[src/rtl/fetch_stage.sv]
// Instruction-fetch stage of the RISC_YAVA core: PC register, IF/ID capture, stall/redirect/halt control.
// Optional performance counters are built when FETCH_PERF_CNT_EN is defined.
module fetch_stage #(
  parameter logic [31:0] RESET_PC   = 32'h0000_0000,
  parameter logic [31:0] HALT_INSTR = 32'h0010_0073
) (
  input  logic        clk,
  input  logic        rst,
  input  logic        stall,
  input  logic        redirect_valid,
  input  logic [31:0] redirect_pc,
  output logic [31:0] imem_addr,
  input  logic [31:0] imem_rd,
  output logic [31:0] if_id_instr,
  output logic [31:0] if_id_pc,
  output logic        if_id_valid,
  output logic        halted,
  output logic        fetch_misalign
`ifdef FETCH_PERF_CNT_EN
  ,
  output logic [31:0] perf_fetch_cnt,
  output logic [31:0] perf_stall_cnt
`endif
);

  typedef enum logic [1:0] {
    BOOT = 2'd0,
    RUN  = 2'd1,
    HALT = 2'd2
  } fetch_state_e;

  fetch_state_e state;
  logic [31:0]  pc;

  logic run_active;
  logic is_halt_word;
  logic capture_en;
  logic stall_run;

  assign imem_addr = pc;

  // Redirect outranks everything but reset, so every RUN-state event is qualified by it.
  assign run_active   = (state == RUN) && !redirect_valid;
  assign is_halt_word = (imem_rd == HALT_INSTR);
  assign capture_en   = run_active && !stall && !is_halt_word;
  assign stall_run    = run_active && stall;

  // NOTE: all state below is updated with non-blocking assignments so every
  // register samples the pre-edge values; blocking here would create order-dependent races.
  always_ff @(posedge clk) begin
    if (rst) begin
      state          <= BOOT;
      pc             <= RESET_PC;
      if_id_instr    <= 32'h0;
      if_id_pc       <= 32'h0;
      if_id_valid    <= 1'b0;
      halted         <= 1'b0;
      fetch_misalign <= 1'b0;
    end else begin
      fetch_misalign <= 1'b0;
      if (redirect_valid) begin
        // Flush the IF/ID slot; the target word is fetched on the following edge.
        state          <= RUN;
        pc             <= {redirect_pc[31:2], 2'b00};
        if_id_valid    <= 1'b0;
        halted         <= 1'b0;
        fetch_misalign <= |redirect_pc[1:0];
      end else begin
        case (state)
          BOOT: begin
            state <= RUN;
          end
          RUN: begin
            if (!stall) begin
              if (is_halt_word) begin
                // The halt word is swallowed and the PC parks on it.
                state       <= HALT;
                halted      <= 1'b1;
                if_id_valid <= 1'b0;
              end else begin
                if_id_instr <= imem_rd;
                if_id_pc    <= pc;
                if_id_valid <= 1'b1;
                pc          <= pc + 32'd4;
              end
            end
          end
          HALT: begin
            state <= HALT;
          end
          default: begin
            state <= BOOT;
          end
        endcase
      end
    end
  end

`ifdef FETCH_PERF_CNT_EN
  always_ff @(posedge clk) begin
    if (rst) begin
      perf_fetch_cnt <= 32'h0;
      perf_stall_cnt <= 32'h0;
    end else begin
      if (capture_en) perf_fetch_cnt <= perf_fetch_cnt + 32'd1;
      if (stall_run)  perf_stall_cnt <= perf_stall_cnt + 32'd1;
    end
  end
`else
  logic unused_perf;
  assign unused_perf = capture_en ^ stall_run;
`endif

endmodule

[config.mk]
export PLATFORM = ihp-sg13g2
export DESIGN_NAME = fetch_stage
export DESIGN_NICKNAME = d
export VERILOG_FILES = /design/src/rtl/fetch_stage.sv
export SDC_FILE = /design/constraint.sdc
export NUM_CORES = 1
export LEC_CHECK = 0
export BUFFER_PORTS_ARGS = -buffer_cell sg13g2_buf_2
export CAP_MARGIN = 20
export CORE_MARGIN = 18
export CORE_UTILIZATION = 44
export CTS_CLUSTER_SIZE = 5
export DETAILED_ROUTE_END_ITERATION = 12
export GPL_ROUTABILITY_DRIVEN = 0
export PLACE_DENSITY = 0.71
export SETUP_SLACK_MARGIN = 0.3
export SLEW_MARGIN = 5
export SYNTH_ARGS = -nofsm -noshare
export SYNTH_HDL_FRONTEND = slang
export SYNTH_SLANG_ARGS = --single-unit
[constraint.sdc]
create_clock -name clk -period 2 [get_ports clk]
set_clock_uncertainty 0.15 [all_clocks]
set_input_delay 0.2 -clock clk [delete_from_list [all_inputs] [get_ports clk]]
set_output_delay 0.2 -clock clk [all_outputs]
set_load 0.02 [all_outputs]
[ihp-sg13g2_excerpts/config.mk]
# Some lines of ihp-sg13g2/config.mk
# The design's config.mk overrides what is set with ?=.
export DONT_USE_CELLS += \
sg13g2_lgcp_1 \
sg13g2_sighold \
sg13g2_slgcp_1 \
sg13g2_dfrbp_2
export CORE_MARGIN ?= 17.5
export PLACE_DENSITY ?= 0.65
export MIN_ROUTING_LAYER    ?= Metal2
export MAX_ROUTING_LAYER    ?= Metal5
[ihp-sg13g2_excerpts/tech.lef]
# Some lines of ihp-sg13g2/lef/sg13g2_tech.lef
LAYER Metal1
  TYPE ROUTING ;
  DIRECTION HORIZONTAL ;
  PITCH 0.42 ;
  WIDTH 0.16 ;
END Metal1
LAYER Metal2
  TYPE ROUTING ;
  DIRECTION VERTICAL ;
  PITCH 0.48 ;
  WIDTH 0.20 ;
END Metal2
LAYER Metal3
  TYPE ROUTING ;
  DIRECTION HORIZONTAL ;
  PITCH 0.42 ;
  WIDTH 0.20 ;
END Metal3
LAYER Metal4
  TYPE ROUTING ;
  DIRECTION VERTICAL ;
  PITCH 0.48 ;
  WIDTH 0.20 ;
END Metal4
LAYER Metal5
  TYPE ROUTING ;
  DIRECTION HORIZONTAL ;
  PITCH 0.42 ;
  WIDTH 0.20 ;
END Metal5
# Some lines of ihp-sg13g2/lef/sg13g2_stdcell.lef
SITE CoreSite
  CLASS CORE ;
  SIZE 0.48 BY 3.78 ;
END CoreSite
[ihp-sg13g2_excerpts/setRC.tcl]
# Some lines of ihp-sg13g2/setRC.tcl
# kohm/um and pF/um, for estimates until the routed wires are extracted.
set_layer_rc -layer Metal2 -resistance 2.53519E-03 -capacitance 1.69121E-04
set_layer_rc -layer Metal3 -resistance 1.54329E-03 -capacitance 1.82832E-04
set_layer_rc -layer Metal4 -resistance 6.31424E-04 -capacitance 1.66454E-04
set_layer_rc -layer Metal5 -resistance 6.84051E-04 -capacitance 8.57431E-05
set_wire_rc -signal -resistance 2.07259E-03 -capacitance 1.73072E-04
set_wire_rc -clock -resistance 2.48603E-03 -capacitance 1.44812E-04
[ihp-sg13g2_excerpts/cells.lib]
/* Excerpt of the cell library that the flow read, with its values unchanged. It holds, for a
   selection of cell families, the type with the most total area after synthesis of run 1. Some
   cells of the worst setup path after synthesis of run 1 are included. Delay tables are given for
   some arcs of that path, cut to the rows and columns near its slews and loads. The other tables
   are samples, cut to their first index points. Everything else is left out. */
/* ihp-sg13g2/lib/sg13g2_stdcell_typ_1p20V_25C.lib */
library (sg13g2_stdcell_typ_1p20V_25C) {
  delay_model : table_lookup;
  capacitive_load_unit (1,pf);
  leakage_power_unit : "1pW";
  time_unit : "1ns";
  voltage_unit : "1V";
  nom_temperature : 25;
  nom_voltage : 1.2;
  operating_conditions (sg13g2_stdcell_typ_1p20V_25C) {
    process : 1;
    temperature : 25;
    voltage : 1.2;
  }
  power_lut_template (POWER_7x7ds1) {
    variable_1 : input_transition_time;
    variable_2 : total_output_net_capacitance;
  }
  lu_table_template (TIMING_DELAY_7x7ds1) {
    variable_1 : input_net_transition;
    variable_2 : total_output_net_capacitance;
  }
  power_lut_template (passive_POWER_7x1ds1) {
    variable_1 : input_transition_time;
  }
  cell (sg13g2_a21oi_1) {
    area : 9.072;
    cell_leakage_power : 114.477;
    pin (Y) {
      direction : "output";
      function : "!((A1*A2)+B1)";
      internal_power () {
        related_pin : "B1";
        rise_power (POWER_7x7ds1) {
          index_1 ("0.0186, 0.0966");
          index_2 ("0.001, 0.0234, 0.039");
          values ( \
            "0.00220478, 0.00264468, 0.0026041", \
            "0.00214634, 0.00240001, 0.00244723" \
          );
        }
      }
    }
    pin (A1) {
      direction : "input";
      capacitance : 0.00301392;
    }
    pin (A2) {
      direction : "input";
      capacitance : 0.00304949;
    }
    pin (B1) {
      direction : "input";
      capacitance : 0.00287829;
    }
  }
  cell (sg13g2_buf_4) {
    area : 14.5152;
    pin (X) {
      direction : "output";
      function : "A";
      timing () {
        related_pin : "A";
        timing_sense : positive_unate;
        timing_type : combinational;
        cell_fall (TIMING_DELAY_7x7ds1) {
          index_1 ("0.0966, 0.174");
          index_2 ("0.001, 0.0936");
          values ( \
            "0.0998451, 0.165055", \
            "0.124525, 0.191821" \
          );
        }
      }
    }
    pin (A) {
      direction : "input";
      capacitance : 0.00370215;
    }
  }
  cell (sg13g2_dfrbpq_1) {
    area : 48.9888;
    cell_leakage_power : 510.516;
    pin (Q) {
      direction : "output";
      function : "IQ";
      timing () {
        related_pin : "CLK";
        timing_sense : non_unate;
        timing_type : rising_edge;
        cell_rise (TIMING_DELAY_7x7ds1) {
          index_1 ("0.0186, 0.0966, 0.174");
          index_2 ("0.0234, 0.039");
          values ( \
            "0.221556, 0.264872", \
            "0.259702, 0.303134", \
            "0.28525, 0.328671" \
          );
        }
      }
    }
    pin (CLK) {
      direction : "input";
      capacitance : 0.00276968;
      internal_power () {
        rise_power (passive_POWER_7x1ds1) {
          index_1 ("0.0186, 0.0966, 0.174");
          values ( \
            "0.0110468, 0.0106605, 0.0106869" \
          );
        }
      }
    }
    pin (D) {
      direction : "input";
      capacitance : 0.00141962;
    }
    pin (RESET_B) {
      direction : "input";
      capacitance : 0.00508666;
    }
    ff (IQ,IQN) {
      clear : "RESET_B'";
      clocked_on : "CLK";
      next_state : "D";
    }
  }
  cell (sg13g2_nand2b_1) {
    area : 9.072;
    cell_leakage_power : 128.618;
    pin (Y) {
      direction : "output";
      function : "!(!A_N*B)";
    }
    pin (A_N) {
      direction : "input";
      capacitance : 0.00224218;
    }
    pin (B) {
      direction : "input";
      capacitance : 0.00302537;
    }
  }
  cell (sg13g2_nand4_1) {
    area : 10.8864;
    pin (Y) {
      direction : "output";
      function : "!(A*B*C*D)";
      timing () {
        related_pin : "C";
        timing_sense : negative_unate;
        timing_type : combinational;
        cell_fall (TIMING_DELAY_7x7ds1) {
          index_1 ("0.0966, 0.174");
          index_2 ("0.001, 0.0234");
          values ( \
            "0.10484, 0.287102", \
            "0.122763, 0.31317" \
          );
        }
      }
    }
    pin (A) {
      direction : "input";
      capacitance : 0.00287103;
    }
    pin (B) {
      direction : "input";
      capacitance : 0.00301034;
    }
    pin (C) {
      direction : "input";
      capacitance : 0.00302907;
    }
    pin (D) {
      direction : "input";
      capacitance : 0.00299934;
    }
  }
  cell (sg13g2_nor4_2) {
    area : 21.7728;
    pin (Y) {
      direction : "output";
      function : "!(A+B+C+D)";
      timing () {
        related_pin : "A";
        timing_sense : negative_unate;
        timing_type : combinational;
        cell_rise (TIMING_DELAY_7x7ds1) {
          index_1 ("0.0186, 0.0966, 0.174");
          index_2 ("0.001, 0.0468");
          values ( \
            "0.111204, 0.386114", \
            "0.13666, 0.41212", \
            "0.153314, 0.431654" \
          );
        }
      }
    }
    pin (A) {
      direction : "input";
      capacitance : 0.00575888;
    }
    pin (B) {
      direction : "input";
      capacitance : 0.00571716;
    }
    pin (C) {
      direction : "input";
      capacitance : 0.00567206;
    }
    pin (D) {
      direction : "input";
      capacitance : 0.00553397;
    }
  }
  cell (sg13g2_or3_1) {
    area : 12.7008;
    pin (X) {
      direction : "output";
      function : "(A+B+C)";
      timing () {
        related_pin : "C";
        timing_sense : positive_unate;
        timing_type : combinational;
        cell_rise (TIMING_DELAY_7x7ds1) {
          index_1 ("0.0186, 0.0966, 0.174, 0.3294");
          index_2 ("0.001, 0.0234, 0.039");
          values ( \
            "0.0563994, 0.122522, 0.165827", \
            "0.0926472, 0.159668, 0.203109", \
            "0.11542, 0.183625, 0.2273", \
            "0.147481, 0.219189, 0.262248" \
          );
        }
      }
    }
    pin (A) {
      direction : "input";
      capacitance : 0.00259423;
    }
    pin (B) {
      direction : "input";
      capacitance : 0.00252763;
    }
    pin (C) {
      direction : "input";
      capacitance : 0.00240308;
    }
  }
  cell (sg13g2_xnor2_1) {
    area : 14.5152;
    cell_leakage_power : 194.767;
    pin (Y) {
      direction : "output";
      function : "!(A^B)";
    }
    pin (A) {
      direction : "input";
      capacitance : 0.00562179;
    }
    pin (B) {
      direction : "input";
      capacitance : 0.00508831;
    }
  }
}
* Cells and area after synthesis of run 1, for the excerpt's cell types
** Cells by type
- dfrbpq_1 :: number 97, total area 4751.9 um^2
- a21oi_1 :: number 94, total area 852.8 um^2
- nand2b_1 :: number 66, total area 598.8 um^2
- xnor2_1 :: number 24, total area 348.4 um^2
- nor4_2 :: number 13, total area 283.0 um^2
- buf_4 :: number 10, total area 145.2 um^2
- nand4_1 :: number 8, total area 87.1 um^2
- or3_1 :: number 2, total area 25.4 um^2
- types not in the excerpt (22) :: number 208, total area 1741.8 um^2
- all cells :: number 522, total area 8834.3 um^2

* Cell delays on the worst setup path before layout of run 1
No wires, ideal clock.
** Launch
- Path type :: reg2reg
- Launch clock arrival :: 0.0000 ns
** Arc by arc
- dfrbpq_1 :: arc CLK->Q, edges rise->rise, input transition 0.0000 ns, fanout 5, load capacitance 0.0346 pF, cell delay 0.2436 ns
- nand4_1 :: arc C->Y, edges rise->fall, input transition 0.1481 ns, fanout 3, load capacitance 0.0116 pF, cell delay 0.2060 ns
- nor3_2 :: arc B->Y, edges fall->rise, input transition 0.1771 ns, fanout 2, load capacitance 0.0062 pF, cell delay 0.1294 ns
- nand3_1 :: arc B->Y, edges rise->fall, input transition 0.0924 ns, fanout 2, load capacitance 0.0071 pF, cell delay 0.1169 ns
- buf_4 :: arc A->X, edges fall->fall, input transition 0.0999 ns, fanout 10, load capacitance 0.0580 pF, cell delay 0.1411 ns
- nor4_2 :: arc A->Y, edges fall->rise, input transition 0.0594 ns, fanout 2, load capacitance 0.0056 pF, cell delay 0.1522 ns
- or3_1 :: arc C->X, edges rise->rise, input transition 0.1181 ns, fanout 1, load capacitance 0.0025 pF, cell delay 0.1036 ns
- and4_1 :: arc B->X, edges rise->rise, input transition 0.0267 ns, fanout 1, load capacitance 0.0014 pF, cell delay 0.1322 ns
** At the end point
- Data arrival time :: 1.2249 ns
- Data required time :: 1.7295 ns
- Path slack :: 0.5046 ns

==> results of run 1 <==
worst register-to-register path, stage by stage (launching register included):
cell and delay, ns:
dfrbpq_2 0.23, nand4_1 0.12, buf_2 0.11, nor3_2 0.10
nand3_1 0.10, buf_4 0.11, buf_2 0.14, nor4_2 0.17
or3_1 0.11, and4_1 0.14
placed cells by master (no fill, tap or decap), types with 12 or more instances in the layout:
master / instances
nand2_1: 74
dlygate4sd3_1: 63
buf_1: 48
buf_2: 174
nor4_2: 14
tiehi: 97
nor3_1: 12
nand2b_1: 66
xnor2_1: 24
inv_1: 29
buf_16: 16
o21ai_1: 27
dfrbpq_1: 94
a21oi_1: 94
synthesized netlist by cell type (all sizes together):
cell | n | area share [%]
or2 | 1 | 0.10
and2 | 3 | 0.31
nand3b | 3 | 0.43
o21ai | 27 | 2.8
and4 | 3 | 0.49
nor3 | 14 | 1.5
nand4 | 8 | 0.99
or3 | 2 | 0.29
nor2 | 9 | 0.74
xnor2 | 24 | 3.9
dfrbpq | 97 | 54
and3 | 1 | 0.14
nor2b | 3 | 0.35
a21o | 1 | 0.14
nand3 | 8 | 0.82
nor4 | 21 | 4.2
a21oi | 94 | 9.7
tiehi | 1 | 0.082
nand2b | 66 | 6.8
buf | 44 | 4.9
inv | 14 | 0.86
nand2 | 74 | 6.1
tielo | 1 | 0.082
xor2 | 3 | 0.49
power groups by stage:
| stage | Combinational [W] | Clock [W] | Sequential [W] |
|---|---|---|---|
| finish | 0.000417 | 0.00183 | 0.00276 |
| global route | 0.000453 | 0.00193 | 0.00277 |
| CTS | 0.000410 | 0.00186 | 0.00276 |
| detailed placement | 0.000334 | 0 | 0.00279 |
| global placement | 0.000328 | 0 | 0.00278 |
| floorplan | 0.000152 | 0 | 0.00281 |
sequential cells by signal (all words and copies together), names as in the netlist:
register and cells:
if_id_instr 32, halted 1, fetch_misalign 1, state 2, if_id_valid 1, imem_addr 30, if_id_pc 30
final cells by class:
cell class              count  area share [%]
inverters                  14           0.586
clock inverters            15           0.628
tie cells                 101            5.64
flip-flops and latches     97            36.6
multi-input cells         365            27.5
repair buffers            290            23.3
clock buffers              17            5.76
how the worst max path moves through the flow:
stage | startpoint | endpoint
finish | imem_rd[20] | if_id_instr[10]$_SDFFE_PP0P_
global route | imem_addr[2]$_SDFFE_PP0P_ | imem_addr[31]$_SDFFE_PP0P_
CTS | imem_rd[20] | imem_addr[24]$_SDFFE_PP0P_
detailed placement | imem_rd[4] | imem_addr[30]$_SDFFE_PP0P_
global placement | imem_rd[4] | imem_addr[31]$_SDFFE_PP0P_
floorplan | imem_addr[4]$_SDFFE_PP0P_ | imem_addr[30]$_SDFFE_PP0P_
kinds of logic after synthesis:
logic type	count (synthesis)	share of synthesized area, %
compound gates	122	12.6
xor+xnor	27	4.44
buf+inv	58	5.81
flops	97	53.8
other cells	2	0.164
simple gates	216	23.2
metrics by stage:
step	cells	power (W)	instance area [sq um]	hold WS, ns	utilization [%]
2_1_floorplan	621	0.00296	9550	0.150	-
3_3_place_gp	797	0.00311	11000	0.135	55.9
3_5_place_dp	797	0.00312	11000	0.134	55.9
4_1_cts	894	0.00504	12900	0.00665	65.4
5_1_grt	899	0.00515	13000	0.00739	65.9
6_report	899	0.00501	13000	0.0212	65.9
what timing repair did:
item                                    in CTS  in global routing
cloned                                       0                  0
pin swaps                                    1                  4
hold endpoints to repair                    62                  0
hold buffers                                63                  0
resized for setup                            0                 11
endpoints found under the setup margin      15                 53
setup buffers                                2                  5
per-layer routing:
| layer | share of wire (%) | global-route usage [%] | wire length [microns] | vias up |
|---|---|---|---|---|
| Metal1 | - | - | - | 2479 |
| Metal2 | 56 | 25.2 | 12200 | 2159 |
| Metal3 | 42 | 13.4 | 9230 | 86 |
| Metal4 | 2.0 | 0.0432 | 446 | 0 |
| Metal5 | 0 | 0 | 0 | - |
==> metrics.md, run 1 <==
| Metric | Value |
|---|---|
| DR WL/cell | around 24 microns |
| Die width | between 150 and 200 microns |
| Max-cap viol count | 0 |
| Sequential element share of the synthesized area | between 50% and 60% |
| Clk Latency, worst-skew pair | approximately 0.30 ns |
| Element type at the critical path start | input port |
| Post-DR vias/cell | between 5 and 6 |
| Min Tclk post-route | 1.63 ns |
| Place WS | ~0.12 ns |
| Critical-path cell list | dlygate4sd3_1 -> buf_2 -> nand4_1 -> nor4_2 -> buf_2 -> nor3_2 -> buf_4 -> buf_1 -> buf_1 -> nand2b_1 -> a21oi_1 |
| ANT cells | 0 |
| Initial core utilization | around 45% |
| Net load switching power | 0.000872 W |
| DRC | 0 |
| First-pass GRT wire length | around 33000 microns |
| Tap Count | 0 |
| CTS sink count | just under 100 |
| RR Startpoint | imem_addr[2]$_SDFFE_PP0P_ |
| Reg2reg path depth | 9 |
| Worst path depth | 11 |
| Area Growth Syn to Fin | 47.1% |
| Die Ht | ~180 microns |
| Synthesis Warnings | 1 |
| Part of the power in registers | a little under three fifths |
| Hold EP | imem_addr[30]$_SDFFE_PP0P_ |
| Peak supply drop | between 6000 and 7000 uV |
| RSZ-0062 raised after global routing | no |
| Final Hold Viols | 0 |
| Tightest Pin Transition | about 0.24 ns |
| Worst setup EP type | flip-flop |
| Status | finished with violations |
| Share of layout cells above drive strength 1 | around 24% |
| Hold path depth | 3 |
| Comb power frac | about 8.3% |
| CP Max Fanout | 8 |
| Yosys cell types | 30 |
| Die ar. | 0.0316 sq mm |
| Final setup fails | 0 |
| Power Dens Cells | around 390 mW/mm^2 |
| Setup slack, reg-to-reg | roughly 0.40 ns |
| Root Driver | buf_8 |
| Switching share of power | between 10% and 20% |
| Fin nets | around 950 |
| Total Routed Length | approximately 22000 microns |
| Cells after Synth | roughly 520 |
| Setup ws final | around 0.37 ns |
| Port Buffers | roughly 160 |
| Critical path type | input port to flip-flop |
| Critical path's largest stage delay | ~0.35 ns |
| Initial antenna violation count | 0 |
| HPWL Detailed | 16400 microns |
| Slew margin rel. | approximately nine tenths |
| Row count | 37 |
| Flip-flop and latch count after synthesis | 97 |
| CTS H-tree depth | 4 |
| Arrival time worst endpoint | roughly 1.7 ns |
| Syn Area/Cell | around 17 sq um |
| Area of the core | just under 0.02 sq mm |
| Seq. cell area | around 0.0048 sq mm |
| DRT antenna net count | 0 |
| DRT Pass-1 Iters | 4 |
| Clock Path Buffers | 2 |
| RR Endpoint | imem_addr[31]$_SDFFE_PP0P_ |
| Filler cells | between 900 and 1000 |
| Gr usage total | 9.33% |
| Vias | between 4000 and 5000 |
| Final Max Tran Viols | 0 |
| Final worst path period share | 81.5% |
| LEAKAGE | approximately 510 nW |
| Multi-input logic area | between 0.003 and 0.004 sq mm |
| Crit-path slowest cell | dlygate4sd3_1 |
| CP delay by family, top | buffers and inverters |
| Drt first-iter violations | 280 |
| Hold Crit Class | input port to flip-flop |
| Max Freq | ~610 MHz |
| Fin Setup TNS | 0 ns |
| Min-Delay Startpoint | redirect_pc[30] |
| CTS Buf Count | 17 |
| Max-fanout violation count | 1 |
| Largest net degree at the start of global routing | 17 |
| Cell Area, Synth | slightly below 0.009 sq mm |
| Internal power | about 0.0041 W |
| Critical Path RT | about 2 ns |
| Worst-path clk slew | about 0.030 ns |
| Crit path buffers/inverters | 6 |
| I/O pin count | roughly 170 |
| TritonCTS clock tree | done |
| Total gr overflow | 0 |
| Violated checks | max-fanout violations |
| Vias in the first global route | 4789 |
| Clock Power Share | between 30 and 40% |
(Power assumes the default switching activity.)
==> inputs of run 2 (changes only) <==
Clock period 2 ns to 1.5 ns, I/O delays scaled along.
==> run 2 against run 1 <==
Compared with the run above: the run ends with max-fanout violations, negative setup slack unresolved; critical path depth rose by 1; combinational power rose by 110%; largest cell class is now non-clock buffers; flip-flop and latch count did not move; total power rose by 40%; highest routed layer unchanged; clock power rose by 36%; count of clock-buffer cells in the layout did not move; via count rose by 12%.
==> metrics.md, run 2 (synthesis gave the netlist of run 1 again) <==
| Metric | Value |
|---|---|
| Hold Crit Class | input port to flip-flop |
| Peak supply drop | 4440 uV (-26%) |
| TritonCTS clock tree | done |
| Most frequent cells in the layout | buf_2 (170), tiehi (97), dfrbpq_1 (84), buf_1 (84), dlygate4sd3_1 (66) |
| Tightest Pin Transition | 0.270 ns (+0.0300 ns) |
| Power Dens Cells | 435 mW/mm^2 (+13%) |
| I/O pin count | 167 (unchanged) |
| Total gr overflow | 0 (unchanged) |
| Clk Latency, worst-skew pair | 0.30 ns (about the same) |
| Share of layout cells above drive strength 1 | 41.9% (+18 points) |
| Violated checks | max-fanout violations, negative setup slack |
| HPWL Detailed | 17100 microns (+4.3%) |
| Port Buffers | 162 (unchanged) |
| Final Max Tran Viols | 0 (unchanged) |
| Area of the core | 0.0197 sq mm (unchanged) |
| Element type at the critical path start | input port |
| Area Growth Syn to Fin | 82.9% |
| WL Metal4 | 1180 microns (+160%) |
| Die Ht | 178 microns (unchanged) |
| Part of the power in registers | 52.2% (-2.9 points) |
| Status | finished with violations |
| Fin Setup TNS | -0.443 ns (-0.443 ns) |
| Row count | 37 (unchanged) |
| CTS Buf Count | 17 (unchanged) |
| Final worst path period share | 105% |
| Largest register FFs | 32 (unchanged) |
| Worst-path clk slew | 0.03 ns (about the same) |
| Net load switching power | 0.00130 W (+50%) |
| RSZ-0062 raised after global routing | yes |
| Switching share of power | 18.6% (+1.2 points) |
| Critical path type | input port to flip-flop |
| Vias in the first global route | 5351 (+12%) |
| Clock Path Buffers | 2 (unchanged) |
| Setup ws final | -0.0694 ns (-0.439 ns) |
| Internal power | 0.00572 W (+38%) |
| CTS H-tree depth | 4 (unchanged) |
| Max Freq | around 640 MHz |
| Total Routed Length | 27500 microns (+26%) |
| DRT Pass-1 Iters | 4 (unchanged) |
| Top layer in use | Metal4 |
| Die width | 178 microns (unchanged) |
| Largest net degree at the start of global routing | 17 (unchanged) |
| First-pass GRT wire length | 37300 microns (+12%) |
| Clock Power Share | 35.3% (-1.2 points) |
| Post-DR vias/cell | 5.35 (+1.9%) |
| Comb power frac | 12.4% (+4.1 points) |
| WHS | 0.0323 ns (+0.0111 ns) |
| DR WL/cell | 27.8 microns (+14%) |
| DRC | 0 (unchanged) |
| LEAKAGE | 414 nW (-19%) |
| Wire length on Metal3 | 10800 microns (+17%) |
| DRT antenna net count | 0 (unchanged) |
| Fin nets | 1046 (+9.6%) |
| Drt first-iter violations | 428 (+53%) |
| Max-cap viol count | 0 (unchanged) |
| Most common cell after layout, fill and taps aside | buf_2 |
| Gr usage total | 10.4% (+1.1 points) |
| Arrival time worst endpoint | 1.59 ns (-0.06 ns) |
| Min Tclk post-route | 1.57 ns |
| Most flops, register | if_id_instr |
| CTS sink count | 97 (unchanged) |
| Critical Path RT | 1.52 ns (-0.50 ns) |
| Final setup fails | 22 (+22) |
| Root Driver | buf_8 |
| Worst setup EP type | flip-flop |
| Vias | 5305 (+12%) |
| Final Hold Viols | 0 (unchanged) |
| Slew margin rel. | 89.2% (-1.2 points) |
| Initial core utilization | 44.8% (unchanged) |
| Die ar. | 0.0316 sq mm (unchanged) |
| Filler cells | 677 (-30%) |
| Tap Count | 0 (unchanged) |
| ANT cells | 0 (unchanged) |
| Initial antenna violation count | 0 (unchanged) |
| Max-fanout violation count | 1 (unchanged) |
| CP Max Fanout | 7 (-1) |
| Wire length on Metal2 | 15600 microns (+28%) |
run 2: critical path: stages:
cell and delay [ns]:
buf_2 0.06, nor4_1 0.24, nand2_1 0.18, nor4_2 0.25, nor3_2 0.08, buf_1 0.08
buf_2 0.09, buf_16 0.10, buf_16 0.08, buf_16 0.07, nand2b_1 0.11, a21oi_2 0.10
run 2: metal layers:
metal,vias to the layer above,track usage (%)
Metal5,-,0
Metal4,0,0
Metal2,2456,27.5
Metal1,2670,-
Metal3,179,15.5
run 2: per-stage QoR:
stage | setup WS [ns] | std cells | utilization [%] | instance area [sq um] | power (W)
4_1_cts | 0.0157 | 970 | 75.3 | 14900 | 0.00688
5_1_grt | -0.111 | 991 | 81.9 | 16200 | 0.00722
6_report | -0.0694 | 991 | 81.9 | 16200 | 0.00703
2_1_floorplan | 0.0940 | 621 | - | 10100 | 0.00400
3_3_place_gp | -0.0780 | 848 | 60.2 | 11900 | 0.00421
3_5_place_dp | -0.139 | 848 | 60.2 | 11900 | 0.00423
run 2: area by class of cell:
class	instances	area (sq um)	share of cell area, %
repair buffers	382	5510	34.1
clock inverters	15	81.6	0.505
inverters	14	78.0	0.483
clock buffers	17	749	4.64
flip-flops and latches	97	4780	29.6
multi-input cells	365	4230	26.2
tie cells	101	733	4.54
run 2: worst paths after layout:
check / to / startpoint / slack, ns / cells past startpoint
setup reg to reg: imem_addr[21]$_SDFFE_PP0P_ / imem_addr[5]$_SDFFE_PP0P_ / -0.02 / 8
hold / removal: imem_addr[31]$_SDFFE_PP0P_ / redirect_valid / 0.03 / 3
hold reg to reg: halted$_SDFFE_PP0P_ / halted$_SDFFE_PP0P_ / 0.14 / 2
setup / recovery: if_id_instr[7]$_SDFFE_PP0P_ / imem_rd[26] / -0.07 / 12
run 2: what timing repair did:
action / 4_1_cts / 5_1_grt
setup buffers: 24 / 21
setup endpoints to repair: 91 / 95
endpoints found under the hold margin: 63 / 0
gates resized for setup: 105 / 99
pin swaps: 74 / 47
hold buffers: 66 / 0
run 2: power groups by stage:
stage	clock (W)	sequential (W)	combinational (W)
detailed placement	0	0.00371	0.000520
CTS	0.00249	0.00367	0.000722
global placement	0	0.00370	0.000510
floorplan	0	0.00376	0.000240
global route	0.00261	0.00368	0.000929
finish	0.00248	0.00367	0.000873
